This design was run with a modified .lib file in place of the original IHP SG13G2 PDK's. Gate delays, capacitances and power were changed (see the excerpt below), so these are not the results of the original IHP SG13G2. The PDK's .lef, .gds and wire RC files are unchanged.

## src/rtl/xil_mem_sp_arb_1024x18.sv

```systemverilog
// Two-port arbiter/sequencer in front of a single-port 1024x18 read-first BRAM with 9-bit lanes.
// Optional power-up clear engine enabled by defining XIL_MEM_SP_ARB_CLEAR_EN.
module xil_mem_sp_arb_1024x18 #(
    parameter int unsigned FIXED_PRIO = 0,
    parameter logic [17:0] INIT_VALUE = 18'h00000
) (
    input  logic        clk,
    input  logic        rst,
    input  logic        i_a_req,
    output logic        o_a_gnt,
    input  logic [1:0]  i_a_wen,
    input  logic [9:0]  i_a_adr,
    input  logic [17:0] i_a_wdata,
    output logic        o_a_rvalid,
    output logic [17:0] o_a_rdata,
    input  logic        i_b_req,
    output logic        o_b_gnt,
    input  logic [1:0]  i_b_wen,
    input  logic [9:0]  i_b_adr,
    input  logic [17:0] i_b_wdata,
    output logic        o_b_rvalid,
    output logic [17:0] o_b_rdata,
    output logic        o_mem_en,
    output logic [1:0]  o_mem_wen,
    output logic [9:0]  o_mem_adr,
    output logic [17:0] o_mem_wdata,
    input  logic [17:0] i_mem_rdata,
    output logic        o_busy
);

    localparam int unsigned AW = 10;
    localparam int unsigned DW = 18;
    localparam int unsigned LW = 2;
    localparam logic [AW-1:0] LAST_ADR = '1;

    logic          busy;
    logic [AW-1:0] clr_cnt;
    logic          last_a;
    logic          win_a;
    logic          win_b;
    logic          gnt_any;
    logic [LW-1:0] sel_wen;
    logic [AW-1:0] sel_adr;
    logic [DW-1:0] sel_wdata;
    logic          s1_owner;
    logic          s1_rd;
    logic          s2_valid;
    logic          s2_owner;

`ifdef XIL_MEM_SP_ARB_CLEAR_EN
    // Clear engine: walks every address once after reset, then parks at 0
    always_ff @(posedge clk or posedge rst) begin
        if (rst) begin
            busy    <= 1'b1;
            clr_cnt <= '0;
        end else if (busy) begin
            clr_cnt <= clr_cnt + AW'(1);
            if (clr_cnt == LAST_ADR) begin
                busy <= 1'b0;
            end
        end
    end
`else
    assign busy    = 1'b0;
    assign clr_cnt = '0;
`endif

    assign o_busy = busy;

    // Arbitration: last_a set means A was granted most recently, so B wins a tie
    always_comb begin
        win_a = i_a_req && ((FIXED_PRIO != 0) || !i_b_req || !last_a);
        win_b = i_b_req && !win_a;
    end

    assign o_a_gnt = win_a && !busy;
    assign o_b_gnt = win_b && !busy;
    assign gnt_any = o_a_gnt || o_b_gnt;

    always_comb begin
        sel_wen   = i_a_wen;
        sel_adr   = i_a_adr;
        sel_wdata = i_a_wdata;
        if (o_b_gnt) begin
            sel_wen   = i_b_wen;
            sel_adr   = i_b_adr;
            sel_wdata = i_b_wdata;
        end
    end

    always_ff @(posedge clk or posedge rst) begin
        if (rst) begin
            last_a <= 1'b0;
        end else if (o_a_gnt) begin
            last_a <= 1'b1;
        end else if (o_b_gnt) begin
            last_a <= 1'b0;
        end
    end

    // Stage 1: registered memory command plus owner/read tags
    always_ff @(posedge clk or posedge rst) begin
        if (rst) begin
            o_mem_en    <= 1'b0;
            o_mem_wen   <= '0;
            o_mem_adr   <= '0;
            o_mem_wdata <= '0;
            s1_owner    <= 1'b0;
            s1_rd       <= 1'b0;
        end else if (busy) begin
            o_mem_en    <= 1'b1;
            o_mem_wen   <= '1;
            o_mem_adr   <= clr_cnt;
            o_mem_wdata <= INIT_VALUE;
            s1_owner    <= 1'b0;
            s1_rd       <= 1'b0;
        end else begin
            o_mem_en <= gnt_any;
            s1_owner <= o_b_gnt;
            if (gnt_any) begin
                o_mem_wen   <= sel_wen;
                o_mem_adr   <= sel_adr;
                o_mem_wdata <= sel_wdata;
                s1_rd       <= (sel_wen == '0);
            end else begin
                o_mem_wen <= '0;
                s1_rd     <= 1'b0;
            end
        end
    end

    // Stage 2: BRAM output is valid the cycle after the enable
    always_ff @(posedge clk or posedge rst) begin
        if (rst) begin
            s2_valid <= 1'b0;
            s2_owner <= 1'b0;
        end else begin
            s2_valid <= o_mem_en && s1_rd;
            s2_owner <= s1_owner;
        end
    end

    // Response: capture into the owner's data register and pulse its valid
    always_ff @(posedge clk or posedge rst) begin
        if (rst) begin
            o_a_rvalid <= 1'b0;
            o_a_rdata  <= '0;
            o_b_rvalid <= 1'b0;
            o_b_rdata  <= '0;
        end else begin
            o_a_rvalid <= s2_valid && !s2_owner;
            o_b_rvalid <= s2_valid && s2_owner;
            if (s2_valid && !s2_owner) begin
                o_a_rdata <= i_mem_rdata;
            end
            if (s2_valid && s2_owner) begin
                o_b_rdata <= i_mem_rdata;
            end
        end
    end

endmodule

```

## config.mk

```make
export PLATFORM = ihp-sg13g2
export DESIGN_NAME = xil_mem_sp_arb_1024x18
export DESIGN_NICKNAME = d
export VERILOG_FILES = /design/src/rtl/xil_mem_sp_arb_1024x18.sv
export SDC_FILE = /design/constraint.sdc
export NUM_CORES = 1
export LEC_CHECK = 0
export ABC_AREA = 1
export BUFFER_PORTS_ARGS = -buffer_cell sg13g2_buf_4
export CAP_MARGIN = 15
export CORE_ASPECT_RATIO = 0.7
export CORE_UTILIZATION = 30
export CTS_BUF_LIST = sg13g2_buf_4
export CTS_CLUSTER_SIZE = 8
export DETAILED_ROUTE_END_ITERATION = 6
export LIB_FILES = /design/modified/sg13g2_stdcell_typ_1p20V_25C.lib
export SLEW_MARGIN = 10
export SYNTH_ARGS = -nofsm -noshare
export SYNTH_HDL_FRONTEND = slang
export SYNTH_SLANG_ARGS = --single-unit
```

## constraint.sdc

```tcl
create_clock -name clk -period 3.5 [get_ports clk]
set_input_delay 0.525 -clock clk [delete_from_list [all_inputs] [get_ports clk]]
set_output_delay 0.525 -clock clk [all_outputs]
set_load 0.05 [all_outputs]
```

## ihp-sg13g2_excerpts/config.mk

```make
# From ihp-sg13g2/config.mk (excerpt)
# A value set with ?= is a default, which the design's own settings replace.
export DONT_USE_CELLS += \
sg13g2_lgcp_1 \
sg13g2_sighold \
sg13g2_slgcp_1 \
sg13g2_dfrbp_2
export IO_PLACER_V ?= Metal2
export IO_PLACER_H ?= Metal3
export CORE_MARGIN ?= 17.5
export PLACE_DENSITY ?= 0.65
export MIN_ROUTING_LAYER    ?= Metal2
export MAX_ROUTING_LAYER    ?= Metal5
```

## ihp-sg13g2_excerpts/tech.lef

```lef
# From ihp-sg13g2/lef/sg13g2_tech.lef (excerpt)
LAYER Metal2
  TYPE ROUTING ;
  DIRECTION VERTICAL ;
  PITCH 0.48 ;
  WIDTH 0.20 ;
END Metal2
LAYER Metal3
  TYPE ROUTING ;
  DIRECTION HORIZONTAL ;
  PITCH 0.42 ;
  WIDTH 0.20 ;
END Metal3
LAYER Metal4
  TYPE ROUTING ;
  DIRECTION VERTICAL ;
  PITCH 0.48 ;
  WIDTH 0.20 ;
END Metal4
LAYER Metal5
  TYPE ROUTING ;
  DIRECTION HORIZONTAL ;
  PITCH 0.42 ;
  WIDTH 0.20 ;
END Metal5
# From ihp-sg13g2/lef/sg13g2_stdcell.lef (excerpt)
SITE CoreSite
  CLASS CORE ;
  SIZE 0.48 BY 3.78 ;
END CoreSite
```

## ihp-sg13g2_excerpts/setRC.tcl

```tcl
# From ihp-sg13g2/setRC.tcl (excerpt)
# kohm/um and pF/um, for estimates until the routed wires are extracted.
set_layer_rc -layer Metal2 -resistance 2.53519E-03 -capacitance 1.69121E-04
set_layer_rc -layer Metal3 -resistance 1.54329E-03 -capacitance 1.82832E-04
set_layer_rc -layer Metal4 -resistance 6.31424E-04 -capacitance 1.66454E-04
set_layer_rc -layer Metal5 -resistance 6.84051E-04 -capacitance 8.57431E-05
set_wire_rc -signal -resistance 2.07259E-03 -capacitance 1.73072E-04
set_wire_rc -clock -resistance 2.48603E-03 -capacitance 1.44812E-04
```

## ihp-sg13g2_excerpts/modified/cells.lib

```liberty
/* Modified .lib (not the original IHP SG13G2 values) */
/* An excerpt, not the whole library; the values are the modified ones that the flow read. It holds,
   for a selection of cell families, the type with the most instances after synthesis of run 1. Some
   cells of the worst setup path after layout of run 1 are included. Some of that path's arcs have
   their delay table, with only the index points near the path's slews and loads. Where several
   tables fit an arc's edges, the slowest sets its delay; tables that set no delay on this path are
   left out. The other tables are samples, cut to their first index points. Other cells, attributes
   and tables are omitted. */
/* /design/modified/sg13g2_stdcell_typ_1p20V_25C.lib (modified) */
library (sg13g2_stdcell_typ_1p20V_25C) {
  delay_model : table_lookup;
  capacitive_load_unit (1,pf);
  leakage_power_unit : "1pW";
  time_unit : "1ns";
  voltage_unit : "1V";
  input_threshold_pct_fall : 50;
  input_threshold_pct_rise : 50;
  nom_voltage : 1.2;
  output_threshold_pct_fall : 50;
  output_threshold_pct_rise : 50;
  slew_lower_threshold_pct_fall : 20;
  slew_lower_threshold_pct_rise : 20;
  slew_upper_threshold_pct_fall : 80;
  slew_upper_threshold_pct_rise : 80;
  power_lut_template (POWER_7x7ds1) {
    variable_1 : input_transition_time;
    variable_2 : total_output_net_capacitance;
  }
  lu_table_template (TIMING_DELAY_7x7ds1) {
    variable_1 : input_net_transition;
    variable_2 : total_output_net_capacitance;
  }
  power_lut_template (passive_POWER_7x1ds1) {
    variable_1 : input_transition_time;
  }
  cell (sg13g2_a21oi_1) {
    area : 9.072;
    cell_leakage_power : 127.069;
    pin (Y) {
      direction : "output";
      function : "!((A1*A2)+B1)";
      max_capacitance : 0.3;
      internal_power () {
        related_pin : "B1";
        rise_power (POWER_7x7ds1) {
          index_1 ("0.0186, 0.0966, 0.174");
          index_2 ("0.001, 0.0234");
          values ( \
            "0.00163154, 0.00195706", \
            "0.00158829, 0.00177601", \
            "0.00170033, 0.00172032" \
          );
        }
      }
    }
    pin (A1) {
      direction : "input";
      capacitance : 0.0029235;
      rise_capacitance : 0.00289634;
      fall_capacitance : 0.00295066;
    }
    pin (A2) {
      direction : "input";
      capacitance : 0.00295801;
      rise_capacitance : 0.00300295;
      fall_capacitance : 0.00291307;
    }
    pin (B1) {
      direction : "input";
      capacitance : 0.00279194;
      rise_capacitance : 0.00286034;
      fall_capacitance : 0.00272356;
    }
  }
  cell (sg13g2_a21oi_2) {
    area : 14.5152;
    pin (Y) {
      direction : "output";
      function : "!((A1*A2)+B1)";
      max_capacitance : 0.6;
      timing () {
        related_pin : "B1";
        timing_sense : negative_unate;
        timing_type : combinational;
        when : "(A1 * !A2)";
        cell_rise (TIMING_DELAY_7x7ds1) {
          index_1 ("0.0186, 0.0966, 0.174");
          index_2 ("0.001, 0.0468");
          values ( \
            "0.0337673, 0.148846", \
            "0.0554856, 0.178445", \
            "0.0681819, 0.206921" \
          );
        }
      }
    }
    pin (A1) {
      direction : "input";
      capacitance : 0.00563865;
      rise_capacitance : 0.00558537;
      fall_capacitance : 0.00569192;
    }
    pin (A2) {
      direction : "input";
      capacitance : 0.00589787;
      rise_capacitance : 0.00598622;
      fall_capacitance : 0.00580952;
    }
    pin (B1) {
      direction : "input";
      capacitance : 0.00547091;
      rise_capacitance : 0.0056082;
      fall_capacitance : 0.0053336;
    }
  }
  cell (sg13g2_and2_1) {
    area : 9.072;
    cell_leakage_power : 152.747;
    pin (X) {
      direction : "output";
      function : "(A*B)";
      max_capacitance : 0.3;
      timing () {
        related_pin : "A";
        timing_sense : positive_unate;
        timing_type : combinational;
        cell_rise (TIMING_DELAY_7x7ds1) {
          index_1 ("0.0186, 0.0966");
          index_2 ("0.001, 0.0234, 0.039");
          values ( \
            "0.0497231, 0.101311, 0.134089", \
            "0.0738654, 0.126184, 0.158904" \
          );
        }
      }
    }
    pin (A) {
      direction : "input";
      capacitance : 0.00246628;
      rise_capacitance : 0.00246804;
      fall_capacitance : 0.00246452;
    }
    pin (B) {
      direction : "input";
      capacitance : 0.00246004;
      rise_capacitance : 0.00251181;
      fall_capacitance : 0.00240826;
    }
  }
  cell (sg13g2_buf_2) {
    area : 9.072;
    cell_leakage_power : 236.008;
    pin (X) {
      direction : "output";
      function : "A";
      max_capacitance : 0.6;
    }
    pin (A) {
      direction : "input";
      capacitance : 0.00309073;
      rise_capacitance : 0.00314234;
      fall_capacitance : 0.00303911;
    }
  }
  cell (sg13g2_buf_4) {
    area : 14.5152;
    pin (X) {
      direction : "output";
      function : "A";
      max_capacitance : 1.2;
      timing () {
        related_pin : "A";
        timing_sense : positive_unate;
        timing_type : combinational;
        cell_rise (TIMING_DELAY_7x7ds1) {
          index_1 ("0.0186, 0.0966");
          index_2 ("0.001, 0.0936");
          values ( \
            "0.0680282, 0.140613", \
            "0.10806, 0.18178" \
          );
        }
      }
    }
    pin (A) {
      direction : "input";
      capacitance : 0.00436854;
      rise_capacitance : 0.00455386;
      fall_capacitance : 0.00418323;
    }
  }
  cell (sg13g2_dfrbpq_1) {
    area : 48.9888;
    cell_leakage_power : 658.566;
    pin (Q) {
      direction : "output";
      function : "IQ";
      max_capacitance : 0.3;
      timing () {
        related_pin : "CLK";
        timing_sense : non_unate;
        timing_type : rising_edge;
        cell_rise (TIMING_DELAY_7x7ds1) {
          index_1 ("0.0186, 0.0966");
          index_2 ("0.001, 0.0234, 0.039");
          values ( \
            "0.17038, 0.241496, 0.28871", \
            "0.211332, 0.283075, 0.330416" \
          );
        }
      }
    }
    pin (CLK) {
      direction : "input";
      capacitance : 0.00290816;
      rise_capacitance : 0.00311782;
      fall_capacitance : 0.00266357;
      internal_power () {
        rise_power (passive_POWER_7x1ds1) {
          index_1 ("0.0186, 0.0966, 0.174");
          values ( \
            "0.0123724, 0.0119398, 0.0119693" \
          );
        }
      }
    }
    pin (D) {
      direction : "input";
      capacitance : 0.0014906;
      rise_capacitance : 0.00148001;
      fall_capacitance : 0.00150121;
    }
    pin (RESET_B) {
      direction : "input";
      capacitance : 0.00534099;
      rise_capacitance : 0.00535142;
      fall_capacitance : 0.0053323;
    }
    ff (IQ,IQN) {
      clear : "RESET_B'";
      clocked_on : "CLK";
      next_state : "D";
    }
  }
  cell (sg13g2_inv_1) {
    area : 5.4432;
    cell_leakage_power : 48.5125;
    pin (Y) {
      direction : "output";
      function : "!(A)";
      max_capacitance : 0.3;
      timing () {
        related_pin : "A";
        timing_sense : negative_unate;
        timing_type : combinational;
        cell_fall (TIMING_DELAY_7x7ds1) {
          index_1 ("0.0186, 0.0966, 0.174");
          index_2 ("0.001, 0.0234");
          values ( \
            "0.0157082, 0.0569971", \
            "0.0313505, 0.0931015", \
            "0.0398214, 0.119997" \
          );
        }
      }
      internal_power () {
        related_pin : "A";
        rise_power (POWER_7x7ds1) {
          index_1 ("0.0186, 0.0966");
          index_2 ("0.001, 0.0234");
          values ( \
            "0.00107804, 0.0013863", \
            "0.00107772, 0.0012147" \
          );
        }
      }
    }
    pin (A) {
      direction : "input";
      capacitance : 0.00249468;
      rise_capacitance : 0.0025397;
      fall_capacitance : 0.00244967;
    }
  }
  cell (sg13g2_nand2_1) {
    area : 7.2576;
    cell_leakage_power : 111.306;
    pin (Y) {
      direction : "output";
      function : "!(A*B)";
      max_capacitance : 0.3;
      timing () {
        related_pin : "A";
        timing_sense : negative_unate;
        timing_type : combinational;
        cell_rise (TIMING_DELAY_7x7ds1) {
          index_1 ("0.0186, 0.0966");
          index_2 ("0.001, 0.0234, 0.039");
          values ( \
            "0.0293062, 0.11205, 0.167824", \
            "0.0563802, 0.167072, 0.224835" \
          );
        }
      }
    }
    pin (A) {
      direction : "input";
      capacitance : 0.00297251;
      rise_capacitance : 0.00301547;
      fall_capacitance : 0.00292955;
    }
    pin (B) {
      direction : "input";
      capacitance : 0.00306746;
      rise_capacitance : 0.00318891;
      fall_capacitance : 0.00294601;
    }
  }
  cell (sg13g2_nor2_1) {
    area : 7.2576;
    cell_leakage_power : 115.264;
    pin (Y) {
      direction : "output";
      function : "!(A+B)";
      max_capacitance : 0.3;
      timing () {
        related_pin : "A";
        timing_sense : negative_unate;
        timing_type : combinational;
        cell_rise (TIMING_DELAY_7x7ds1) {
          index_1 ("0.0186, 0.0966, 0.174");
          index_2 ("0.001, 0.0234, 0.039");
          values ( \
            "0.0457232, 0.18848, 0.286339", \
            "0.0715156, 0.222404, 0.320592", \
            "0.0855301, 0.252004, 0.351444" \
          );
        }
      }
    }
    pin (A) {
      direction : "input";
      capacitance : 0.00310149;
      rise_capacitance : 0.00307242;
      fall_capacitance : 0.00313056;
    }
    pin (B) {
      direction : "input";
      capacitance : 0.00297744;
      rise_capacitance : 0.00305263;
      fall_capacitance : 0.00290225;
    }
  }
  cell (sg13g2_o21ai_1) {
    area : 9.072;
    cell_leakage_power : 92.4472;
    pin (Y) {
      direction : "output";
      function : "!((A1+A2)*B1)";
      max_capacitance : 0.3;
      timing () {
        related_pin : "B1";
        timing_sense : negative_unate;
        timing_type : combinational;
        when : "(!A1 * A2)";
        cell_rise (TIMING_DELAY_7x7ds1) {
          index_1 ("0.0186, 0.0966, 0.174");
          index_2 ("0.001, 0.0234");
          values ( \
            "0.032502, 0.12879", \
            "0.0619901, 0.182597", \
            "0.0775153, 0.227478" \
          );
        }
      }
    }
    pin (A1) {
      direction : "input";
      capacitance : 0.00377614;
      rise_capacitance : 0.00387988;
      fall_capacitance : 0.00367239;
    }
    pin (A2) {
      direction : "input";
      capacitance : 0.00374147;
      rise_capacitance : 0.00395084;
      fall_capacitance : 0.0035321;
    }
    pin (B1) {
      direction : "input";
      capacitance : 0.00359479;
      rise_capacitance : 0.00369557;
      fall_capacitance : 0.003494;
    }
  }
  cell (sg13g2_tielo) {
    area : 7.2576;
    cell_leakage_power : 88.5074;
    pin (L_LO) {
      direction : "output";
      function : "0";
    }
  }
}
```

# results with the modified .lib
# --- Yosys cells after proc, flatten, opt, wreduce, memory -nomap -nowiden ---
# Cells that the tools add are included.
word_totals:
  reg_bits: 74
  input_bits: 82
  output_inout_bits: 72
  wordCells: 33
op_classes:
  mux: 7
  n_reduce_logical: 13
op_table:
  columns: ["operator", "count"]
  rows:
  - ["2-to-1 mux 18 bit", 1]
  - ["2-to-1 mux 10 bit", 1]
  - ["logical AND 1 bit", 5]
  - ["logical NOT 1 bit", 4]
  - ["2-to-1 mux 2 bit", 2]
  - ["2-to-1 mux 1 bit", 3]
  - ["logical NOT 2 bit", 1]
  - ["logical OR 1 bit", 2]
  - ["nonzero test 2 bit", 1]

# --- Longest topological paths before layout ---
# Gate-level depths: netlist of run 1.
logic_depth:
  ltp_word: 8
  depth_mapped: 6
  depth_no_buf: 6

# --- Worst setup path after synthesis of run 1 ---
# OpenSTA, ideal clock, no wires.
synth_timing:
  path_type: "in2out"
  from: "in i_a_req"
  to: "out o_a_gnt"
  arrival_time_ps: 775
  required_ps: 2975
  slack_ps: 2200
  path_stages: 3
  n_path_buf: 1
  cell_sequence: "inv_1 a21oi_2 buf_2"
synth_between:
  elab_chain_len: 1
synth_lines:
  columns: ["item", "line_no", "text"]
  rows:
  - ["start: declaration", "9", "input logic i_a_req,"]
  - ["logical AND 1 bit", "72", "win_a = i_a_req && ((FIXED_PRIO != 0) || !i_b_req || !last_a);"]
  - ["end: declaration", "10", "output logic o_a_gnt,"]
# Every way passes these cells.

# --- Worst setup path after layout of run 1 ---
layout_timing:
  from: "in i_a_req"
  to: "reg o_mem_wdata[14]"
layout_between:
  elab_chain_len: 4
  word_cells_on_any_way: 5
  classes_between: "mux: 1; reduce/logical: 4"
layout_lines:
  columns: ["item", "line_no", "text"]
  rows:
  - ["logical AND 1 bit *", "72", null]
  - ["logical NOT 1 bit", "73", "win_b = i_b_req && !win_a;"]
  - ["logical AND 1 bit", "73", null]
  - ["2-to-1 mux 18 bit / logical OR 1 bit (equally long branches)", "84, 78", null]
  - ["end signal: assignment", "123", "o_mem_wdata <= sel_wdata;"]
  - ["end: declaration", "26", "output logic [17:0] o_mem_wdata,"]
# Mark *: on every way between the ends. The rest lies on a longest branch, timed or not.
# A chain may end at the register's enable or synchronous reset.

# --- Use of the excerpt's cells after synthesis of run 1 ---
synth_cells_by_type:
  columns: ["lib_cell", "count", "area_um2"]
  rows:
  - ["dfrbpq_1", 74, 3625.2]
  - ["inv_1", 54, 293.9]
  - ["a21oi_1", 38, 344.7]
  - ["nor2_1", 37, 268.5]
  - ["o21ai_1", 28, 254.0]
  - ["buf_2", 9, 81.6]
  - ["and2_1", 3, 27.2]
  - ["a21oi_2", 2, 29.0]
  - ["buf_4", 2, 29.0]
  - ["nand2_1", 1, 7.3]
  - ["tielo", 1, 7.3]
  - ["other types (9)", 41, 490.6]
  - ["total", 290, 5458.5]

# --- Cell delays on the worst setup path of the routed design of run 1 ---
# Extracted parasitics: loads include the wires, and delays are computed at the effective capacitance, not at the whole load.
layout_launch:
  path_type: "in2reg"
  input_arrival_ns: 0.5250
layout_arcs:
  columns: ["lib_cell", "arc", "edges", "input_wire_delay_ns", "input_slew_ns", "fanout", "load_pF", "cell_delay_ns"]
  rows:
  - ["buf_4", "A to X", "rise to rise", 0.0000, 0.0001, 3, 0.0175, 0.0714]
  - ["inv_1", "A to Y", "rise to fall", 0.0001, 0.0318, 1, 0.0077, 0.0316]
  - ["a21oi_2", "B1 to Y", "fall to rise", 0.0001, 0.0247, 2, 0.0112, 0.0612]
  - ["buf_1", "A to X", "rise to rise", 0.0001, 0.0614, 8, 0.0362, 0.1627]
  - ["buf_1", "A to X", "rise to rise", 0.0001, 0.1470, 6, 0.0249, 0.1606]
  - ["buf_1", "A to X", "rise to rise", 0.0003, 0.1038, 6, 0.0238, 0.1461]
  - ["buf_1", "A to X", "rise to rise", 0.0003, 0.0993, 5, 0.0210, 0.1371]
  - ["buf_1", "A to X", "rise to rise", 0.0003, 0.0898, 8, 0.0360, 0.1737]
  - ["a22oi_1", "B2 to Y", "rise to fall", 0.0005, 0.1461, 1, 0.0069, 0.0855]
  - ["o21ai_1", "B1 to Y", "fall to rise", 0.0001, 0.0719, 1, 0.0039, 0.0672]
layout_capture:
  arrival_time_ns: 1.6239
  required_ns: 3.6292
  slack_ns: 2.0052

# results with the modified .lib
==> flow_summary.yaml, run 1 <==
critical_path:
  crit_family: "buffers and inverters"
  worst-path-buf-inv: 7
  critPathMaxStageDelay_ns: 0.17
  ff2ff_path_depth: 8
  start_kind: "input port"
  cp_slowest_cell: "buf_1"
  cp.required_ns: 3.63
  cp_max_fo: 8
  end_kind: "flop"
  crit_type: "input port to flop"
  path_cells: "buf_4 > inv_1 > a21oi_2 > buf_1 > buf_1 > buf_1 > buf_1 > buf_1 > a22oi_1 > o21ai_1"
  crit_top_cell: "buf_1"
  crit_cells: 10
  arrival_ns: 1.62
power_and_ir_drop:
  switching_share: 0.253
  p_int_mw: 1.97
  p_leak_nw: 978
  vdd_drop_max_mv: 2.80
  pwr-share-seq: 0.589
  power_density_mw_per_mm2: 331
  clockPowerShare: 0.155
  netSwitchingPower_uw: 667
  p_comb_frac: 0.256
  power_mw: 2.64
clocking:
  numClockSinks: 74
  clock_latency_ns: 0.28
  root_buffer: "buf_4"
  cts_setup_buffers: 0
  cts_tree: "built"
  htree_levels: 4
  cts_buffer_depth: 2
  cts_hold_buf: 0
  cts_resized: 0
  path_clk_slew_ns: 0.04
  numCtsBuffers: 17
timing:
  rsz0062_at_grt: "false"
  slew_viol_final: 0
  worst_pin_slew_ns: 0.226
  fmax_ghz: 0.669
  fin_setup_tns_ns: 0
  period_needed_ns: 1.49
  finalHoldViolCount: 0
  finalClockSkew_ns: 0.00628
  period_share: 0.427
  finalSetupViolCount: 0
  timing.hold.ws_ns: 0.214
  fanout_violations: 1
  max_slew_margin: 0.910
synthesis:
  yosysWarnings: 1
  synth_area_sq_mm: 0.00546
  synth-seq-cells: 74
  yosysTopAreaCellShare: 0.664
  synth_cell_types: 20
  syn_inst: 290
  synth_area_per_cell_sq_um: 18.8
  ys_seq_area_frac: 0.664
  synth_area_leaders: "dfrbpq_1 (66%), a21oi_1 (6.3%), a22oi_1 (5.6%)"
  yosys-mux-area-fraction: 0
  yosysTopAreaCell: "dfrbpq_1"
  synth_xor_area_frac: 0
  synthSimpleGateAreaFrac: 0.0655
  synth_comb_area_leader: "compound AO/OA/AOI/OAI gates"
  synth_compound_area_frac: 0.173
  syn-num-nets: 372
floorplanning:
  fp.dieW_um: 196
  nWellTaps: 0
  core_area_sq_mm: 0.0176
  dieArea_sq_mm: 0.0290
  start_util: 0.310
  die_h_um: 148
  rows: 29
  io-pin-count: 154
route:
  drt-total-wl_um: 12900
  drtAntennaViolNets: 0
  drt-pass1-iter-count: 4
  wl_per_cell_um: 26.8
  first_iter_violations: 92
  drcViolationCount: 0
  via_per_inst: 5.35
  route.vias.total: 2568
global_route:
  grt_pass1_wl_um: 20300
  grt_use_total: 0.0623
  grt_pass1_vias: 2892
  overflow: 0
  grt_max_degree: 17
  antenna_found_initial: 0
placement:
  dpl_cell_area_sq_mm: 0.00768
  io_buffer_count: 152
  post-dp-hpwl_um: 10800
  place.gp.congestion: 0.550
flow_run:
  maxCapViolations: 0
finish:
  final_area_sq_mm: 0.00796
  fill_cells: 1067
  antenna_cells: 0
  drive_above_1_share: 0.363
  nets: 558
  area_growth_pct: 45.8
  final_util: 0.451
worst_hold_path:
  hold_depth: 0
  hp-class: "flop to flop"
outcome:
  status: "complete, but fails checks"
  violations: "fanout limit"
## kinds of logic after synthesis
kind of cell / count (synthesis)
flip-flops: 74
AND/OR/NAND/NOR: 46
AO/OA/AOI/OAI: 97
other: 1
buffers and inverters: 72
## layout by cell type, fill, tap and decap left out
master,count
and3_1,1
a22oi_1,28
nand2_1,1
inv_1,60
inv_4,1
a21oi_2,2
dfrbpq_1,74
and2_1,3
o21ai_1,28
nor2b_2,1
a21o_1,1
tielo,1
nor2_1,37
nor2_2,1
buf_1,32
a21oi_1,38
buf_4,169
nor2b_1,2
## metrics by stage
stage	std cells	worst slack [ns]
2_1_floorplan	290	1.66
3_3_place_gp	457	1.82
3_5_place_dp	457	1.75
4_1_cts	480	2.01
5_1_grt	480	1.87
6_report	480	2.01
## cell type report
cell class	instances	area, sq um	share of cell area
clock buffers	17	247	0.0310
clock inverters	6	32.7	0.00410
inverters	55	305	0.0383
multi-input cells	143	1300	0.164
flip-flops and latches	74	3630	0.456
tie cells	1	7.26	0.000912
repair buffers	184	2440	0.306
## sequential cells by signal, indices dropped and copies added, names as in the netlist
name,flops
s1_owner,1
o_a_rvalid,1
o_a_rdata,18
o_mem_wen,2
s2_valid,1
o_b_rvalid,1
o_b_rdata,18
o_mem_adr,10
o_mem_en,1
s1_rd,1
last_a,1
s2_owner,1
o_mem_wdata,18
## worst paths after layout
| kind | from | end | slack [ns] |
|---|---|---|---|
| min in group asynchronous | rst | o_a_rdata[14] | 0.56 |
| min | s1_owner | s2_owner | 0.21 |
| max | i_a_req | o_mem_wdata[14] | 2.01 |
| min reg2reg | s1_owner | s2_owner | 0.21 |
| max in group asynchronous | rst | o_mem_wdata[1] | 2.15 |
| max reg2reg | s2_valid | o_a_rdata[0] | 2.06 |
## layer usage
| layer | up-vias | wire length (um) | global-route usage |
|---|---|---|---|
| Metal1 | 1380 | - | - |
| Metal2 | 1164 | 7090 | 0.158 |
| Metal3 | 24 | 5730 | 0.0982 |
| Metal4 | 0 | 67 | 0 |
| Metal5 | - | 0 | 0 |
## power by group through the flow
stage	logic, mW	registers, mW	clock network, mW
floorplan	0.108	1.81	0
global placement	0.677	1.57	0
detailed placement	0.684	1.57	0
CTS	0.685	1.56	0.420
global route	0.715	1.57	0.461
finish	0.675	1.55	0.408
## cell usage after synthesis
| master | count |
|---|---|
| a21o_1 | 1 |
| o21ai_1 | 28 |
| buf_4 | 2 |
| nor2_1 | 37 |
| nor2b_2 | 1 |
| inv_4 | 1 |
| and3_1 | 1 |
| nor2_2 | 1 |
| buf_8 | 4 |
| nor2b_1 | 2 |
| nand2_1 | 1 |
| and2_1 | 3 |
| a21oi_2 | 2 |
| dfrbpq_1 | 74 |
| inv_1 | 54 |
| buf_2 | 9 |
| tielo | 1 |
| a21oi_1 | 38 |
| buf_1 | 2 |
| a22oi_1 | 28 |
## worst reg2reg max path: stages (launching register included)
cell and delay (ns):
dfrbpq_1 0.20, nor2b_2 0.16, buf_1 0.16, buf_1 0.18, buf_1 0.18, buf_1 0.16
buf_1 0.17, nor2_1 0.06, a21oi_1 0.05
No activity file was read; power rests on OpenSTA's default activity.
==> run 2: changes to the inputs <==
==> constraint.sdc (replaced) <==
create_clock -name clk -period 1.42 [get_ports clk]
set_input_delay 0.213 -clock clk [delete_from_list [all_inputs] [get_ports clk]]
set_output_delay 0.213 -clock clk [all_outputs]
set_load 0.05 [all_outputs]
# results with the modified .lib
==> run 2 against run 1 <==
Compared with the run above: the flow still finishes with violations (fanout limit); cell count grew 1.5%; sequential share of layout area is 0.47 points lower; clock power rose by 150%; non-clock buffer count grew 7; worst setup slack got worse by 1.7 ns; sequential power grew 150%; largest cell class unchanged; largest power group unchanged; highest routed layer unchanged.
==> flow_summary.yaml, run 2 (same netlist as run 1, synthesis figures left out) <==
floorplanning:
  start_util: 0.310
  die_h_um: 148
  rows: 29
  core_area_sq_mm: 0.0176
  dieArea_sq_mm: 0.0290
  fp.dieW_um: 196
  io-pin-count: 154
  nWellTaps: 0
critical_path:
  cp_slowest_cell: "dfrbpq_1"
  arrival_ns: 0.86
  start_kind: "flop"
  cp.required_ns: 1.21
  cp_max_fo: 7
  path_cells: "inv_1 > a21oi_2 > buf_4"
  critPathMaxStageDelay_ns: 0.23
  end_kind: "output pin"
  crit_type: "flop to output pin"
power_and_ir_drop:
  vdd_drop_max_mv: 5.88
  p_int_mw: 4.86
  p_comb_frac: 0.258
  switching_share: 0.254
  power_density_mw_per_mm2: 811
  pwr-share-seq: 0.587
  p_leak_nw: 972
  netSwitchingPower_mw: 1.66
  clockPowerShare: 0.154
  power_mw: 6.52
timing:
  max_slew_margin: 0.910
  fmax_ghz: 0.936
  period_needed_ns: 1.07
  finalClockSkew_ns: 0.00429
  finalHoldViolCount: 0
  fin_setup_tns_ns: 0
  fanout_violations: 1
  rsz0062_at_grt: "false"
  slew_viol_final: 0
  period_share: 0.753
  finalSetupViolCount: 0
  worst_pin_slew_ns: 0.226
finish:
  antenna_cells: 0
  final_util: 0.456
  area_growth_pct: 47.3
  drive_above_1_share: 0.372
  final_cell_mix: "buf_4 (170), dfrbpq_1 (74), inv_1 (59)"
  final_area_sq_mm: 0.00804
  nets: 565
  layout_commonest_cell: "buf_4"
  reg_top3: "o_a_rdata x18, o_b_rdata x18, o_mem_wdata x18"
clocking:
  cts_tree: "built"
  cts_setup_buffers: 0
  numClockSinks: 74
  htree_levels: 4
  root_buffer: "buf_4"
  cts_resized: 0
  path_clk_slew_ns: 0.04
  clock_latency_ns: 0.29
  cts_hold_buf: 0
  numCtsBuffers: 17
  cts_buffer_depth: 2
global_route:
  grt_use_total: 0.0643
  grt_pass1_vias: 2894
  overflow: 0
  antenna_found_initial: 0
  grt_max_degree: 17
  grt_pass1_wl_um: 20600
flow_run:
  maxCapViolations: 0
route:
  route.vias.total: 2617
  drtAntennaViolNets: 0
  drcViolationCount: 0
  via_per_inst: 5.37
  first_iter_violations: 127
  drt-total-wl_um: 13400
  wl_per_cell_um: 27.5
  drt-pass1-iter-count: 4
placement:
  place.gp.congestion: 0.559
  io_buffer_count: 152
  dpl_cell_area_sq_mm: 0.00776
  post-dp-hpwl_um: 11200
outcome:
  status: "complete, but fails checks"
  violations: "fanout limit"
worst_hold_path:
  hp-class: "input port to flop"
==> run 2: cell count changes in the layout (fill, tap and decap cells not counted) <==
cell / previous run / this run
buf_2: 0 / 4
buf_4: 169 / 170
inv_1: 60 / 59
buf_8: 0 / 1
buf_1: 32 / 33
inv_2: 0 / 1
==> run 2: area by class of cell <==
class | count | area [sq um]
clock inverter | 6 | 32.7
multi-input combinational | 143 | 1300
sequential | 74 | 3630
inverter | 55 | 307
clock buffer | 17 | 247
timing repair buffer | 191 | 2520
tie | 1 | 7.26
fill | 1062 | 9590
==> run 2: critical path: cells and delay by family, from the launching register on <==
family / cells / cell delay (ns)
buffers and inverters: 2 / 0.21
AO/OA/AOI/OAI: 1 / 0.13
flip-flops: 1 / 0.23
==> run 2: path summary, 6_finish.rpt <==
check                                startpoint            end  slack (ns)  depth (start not counted)
max in group asynchronous                   rst     o_a_rvalid        0.83                          4
worst min-delay path            i_mem_rdata[12]  o_a_rdata[12]        0.08                          3
min in group asynchronous                   rst   o_b_rdata[9]        0.30                          3
worst max register to register           last_a   o_mem_adr[7]        0.43                          6
worst min register to register         s1_owner       s2_owner        0.22                          0
worst max-delay path                     last_a        o_b_gnt        0.35                          3
==> run 2: stage by stage <==
stage	setup WS [ns]	std cells	hold slack, ns
2_1_floorplan	0.444	290	0.201
3_3_place_gp	0.424	464	0.204
3_5_place_dp	0.385	464	0.205
4_1_cts	0.338	487	0.0649
5_1_grt	0.268	487	0.0406
6_report	0.351	487	0.0811
==> run 2: power by group through the flow <==
| stage | clock network, mW | registers [mW] | logic [mW] |
|---|---|---|---|
| 2_1_floorplan | 0 | 4.46 | 0.267 |
| 3_3_place_gp | 0 | 3.86 | 1.69 |
| 3_5_place_dp | 0 | 3.86 | 1.71 |
| 4_1_cts | 1.03 | 3.84 | 1.71 |
| 5_1_grt | 1.12 | 3.86 | 1.78 |
| 6_report | 1.01 | 3.83 | 1.68 |
==> run 2: per-layer routing <==
metal | part of all wire | wire length [um] | global-route usage | vias to the layer above
Metal1 | - | - | - | 1398
Metal2 | 0.55 | 7330 | 0.158 | 1209
Metal3 | 0.45 | 6050 | 0.106 | 10
Metal4 | 0.00090 | 12 | 0 | 0
Metal5 | 0 | 0 | 0 | -
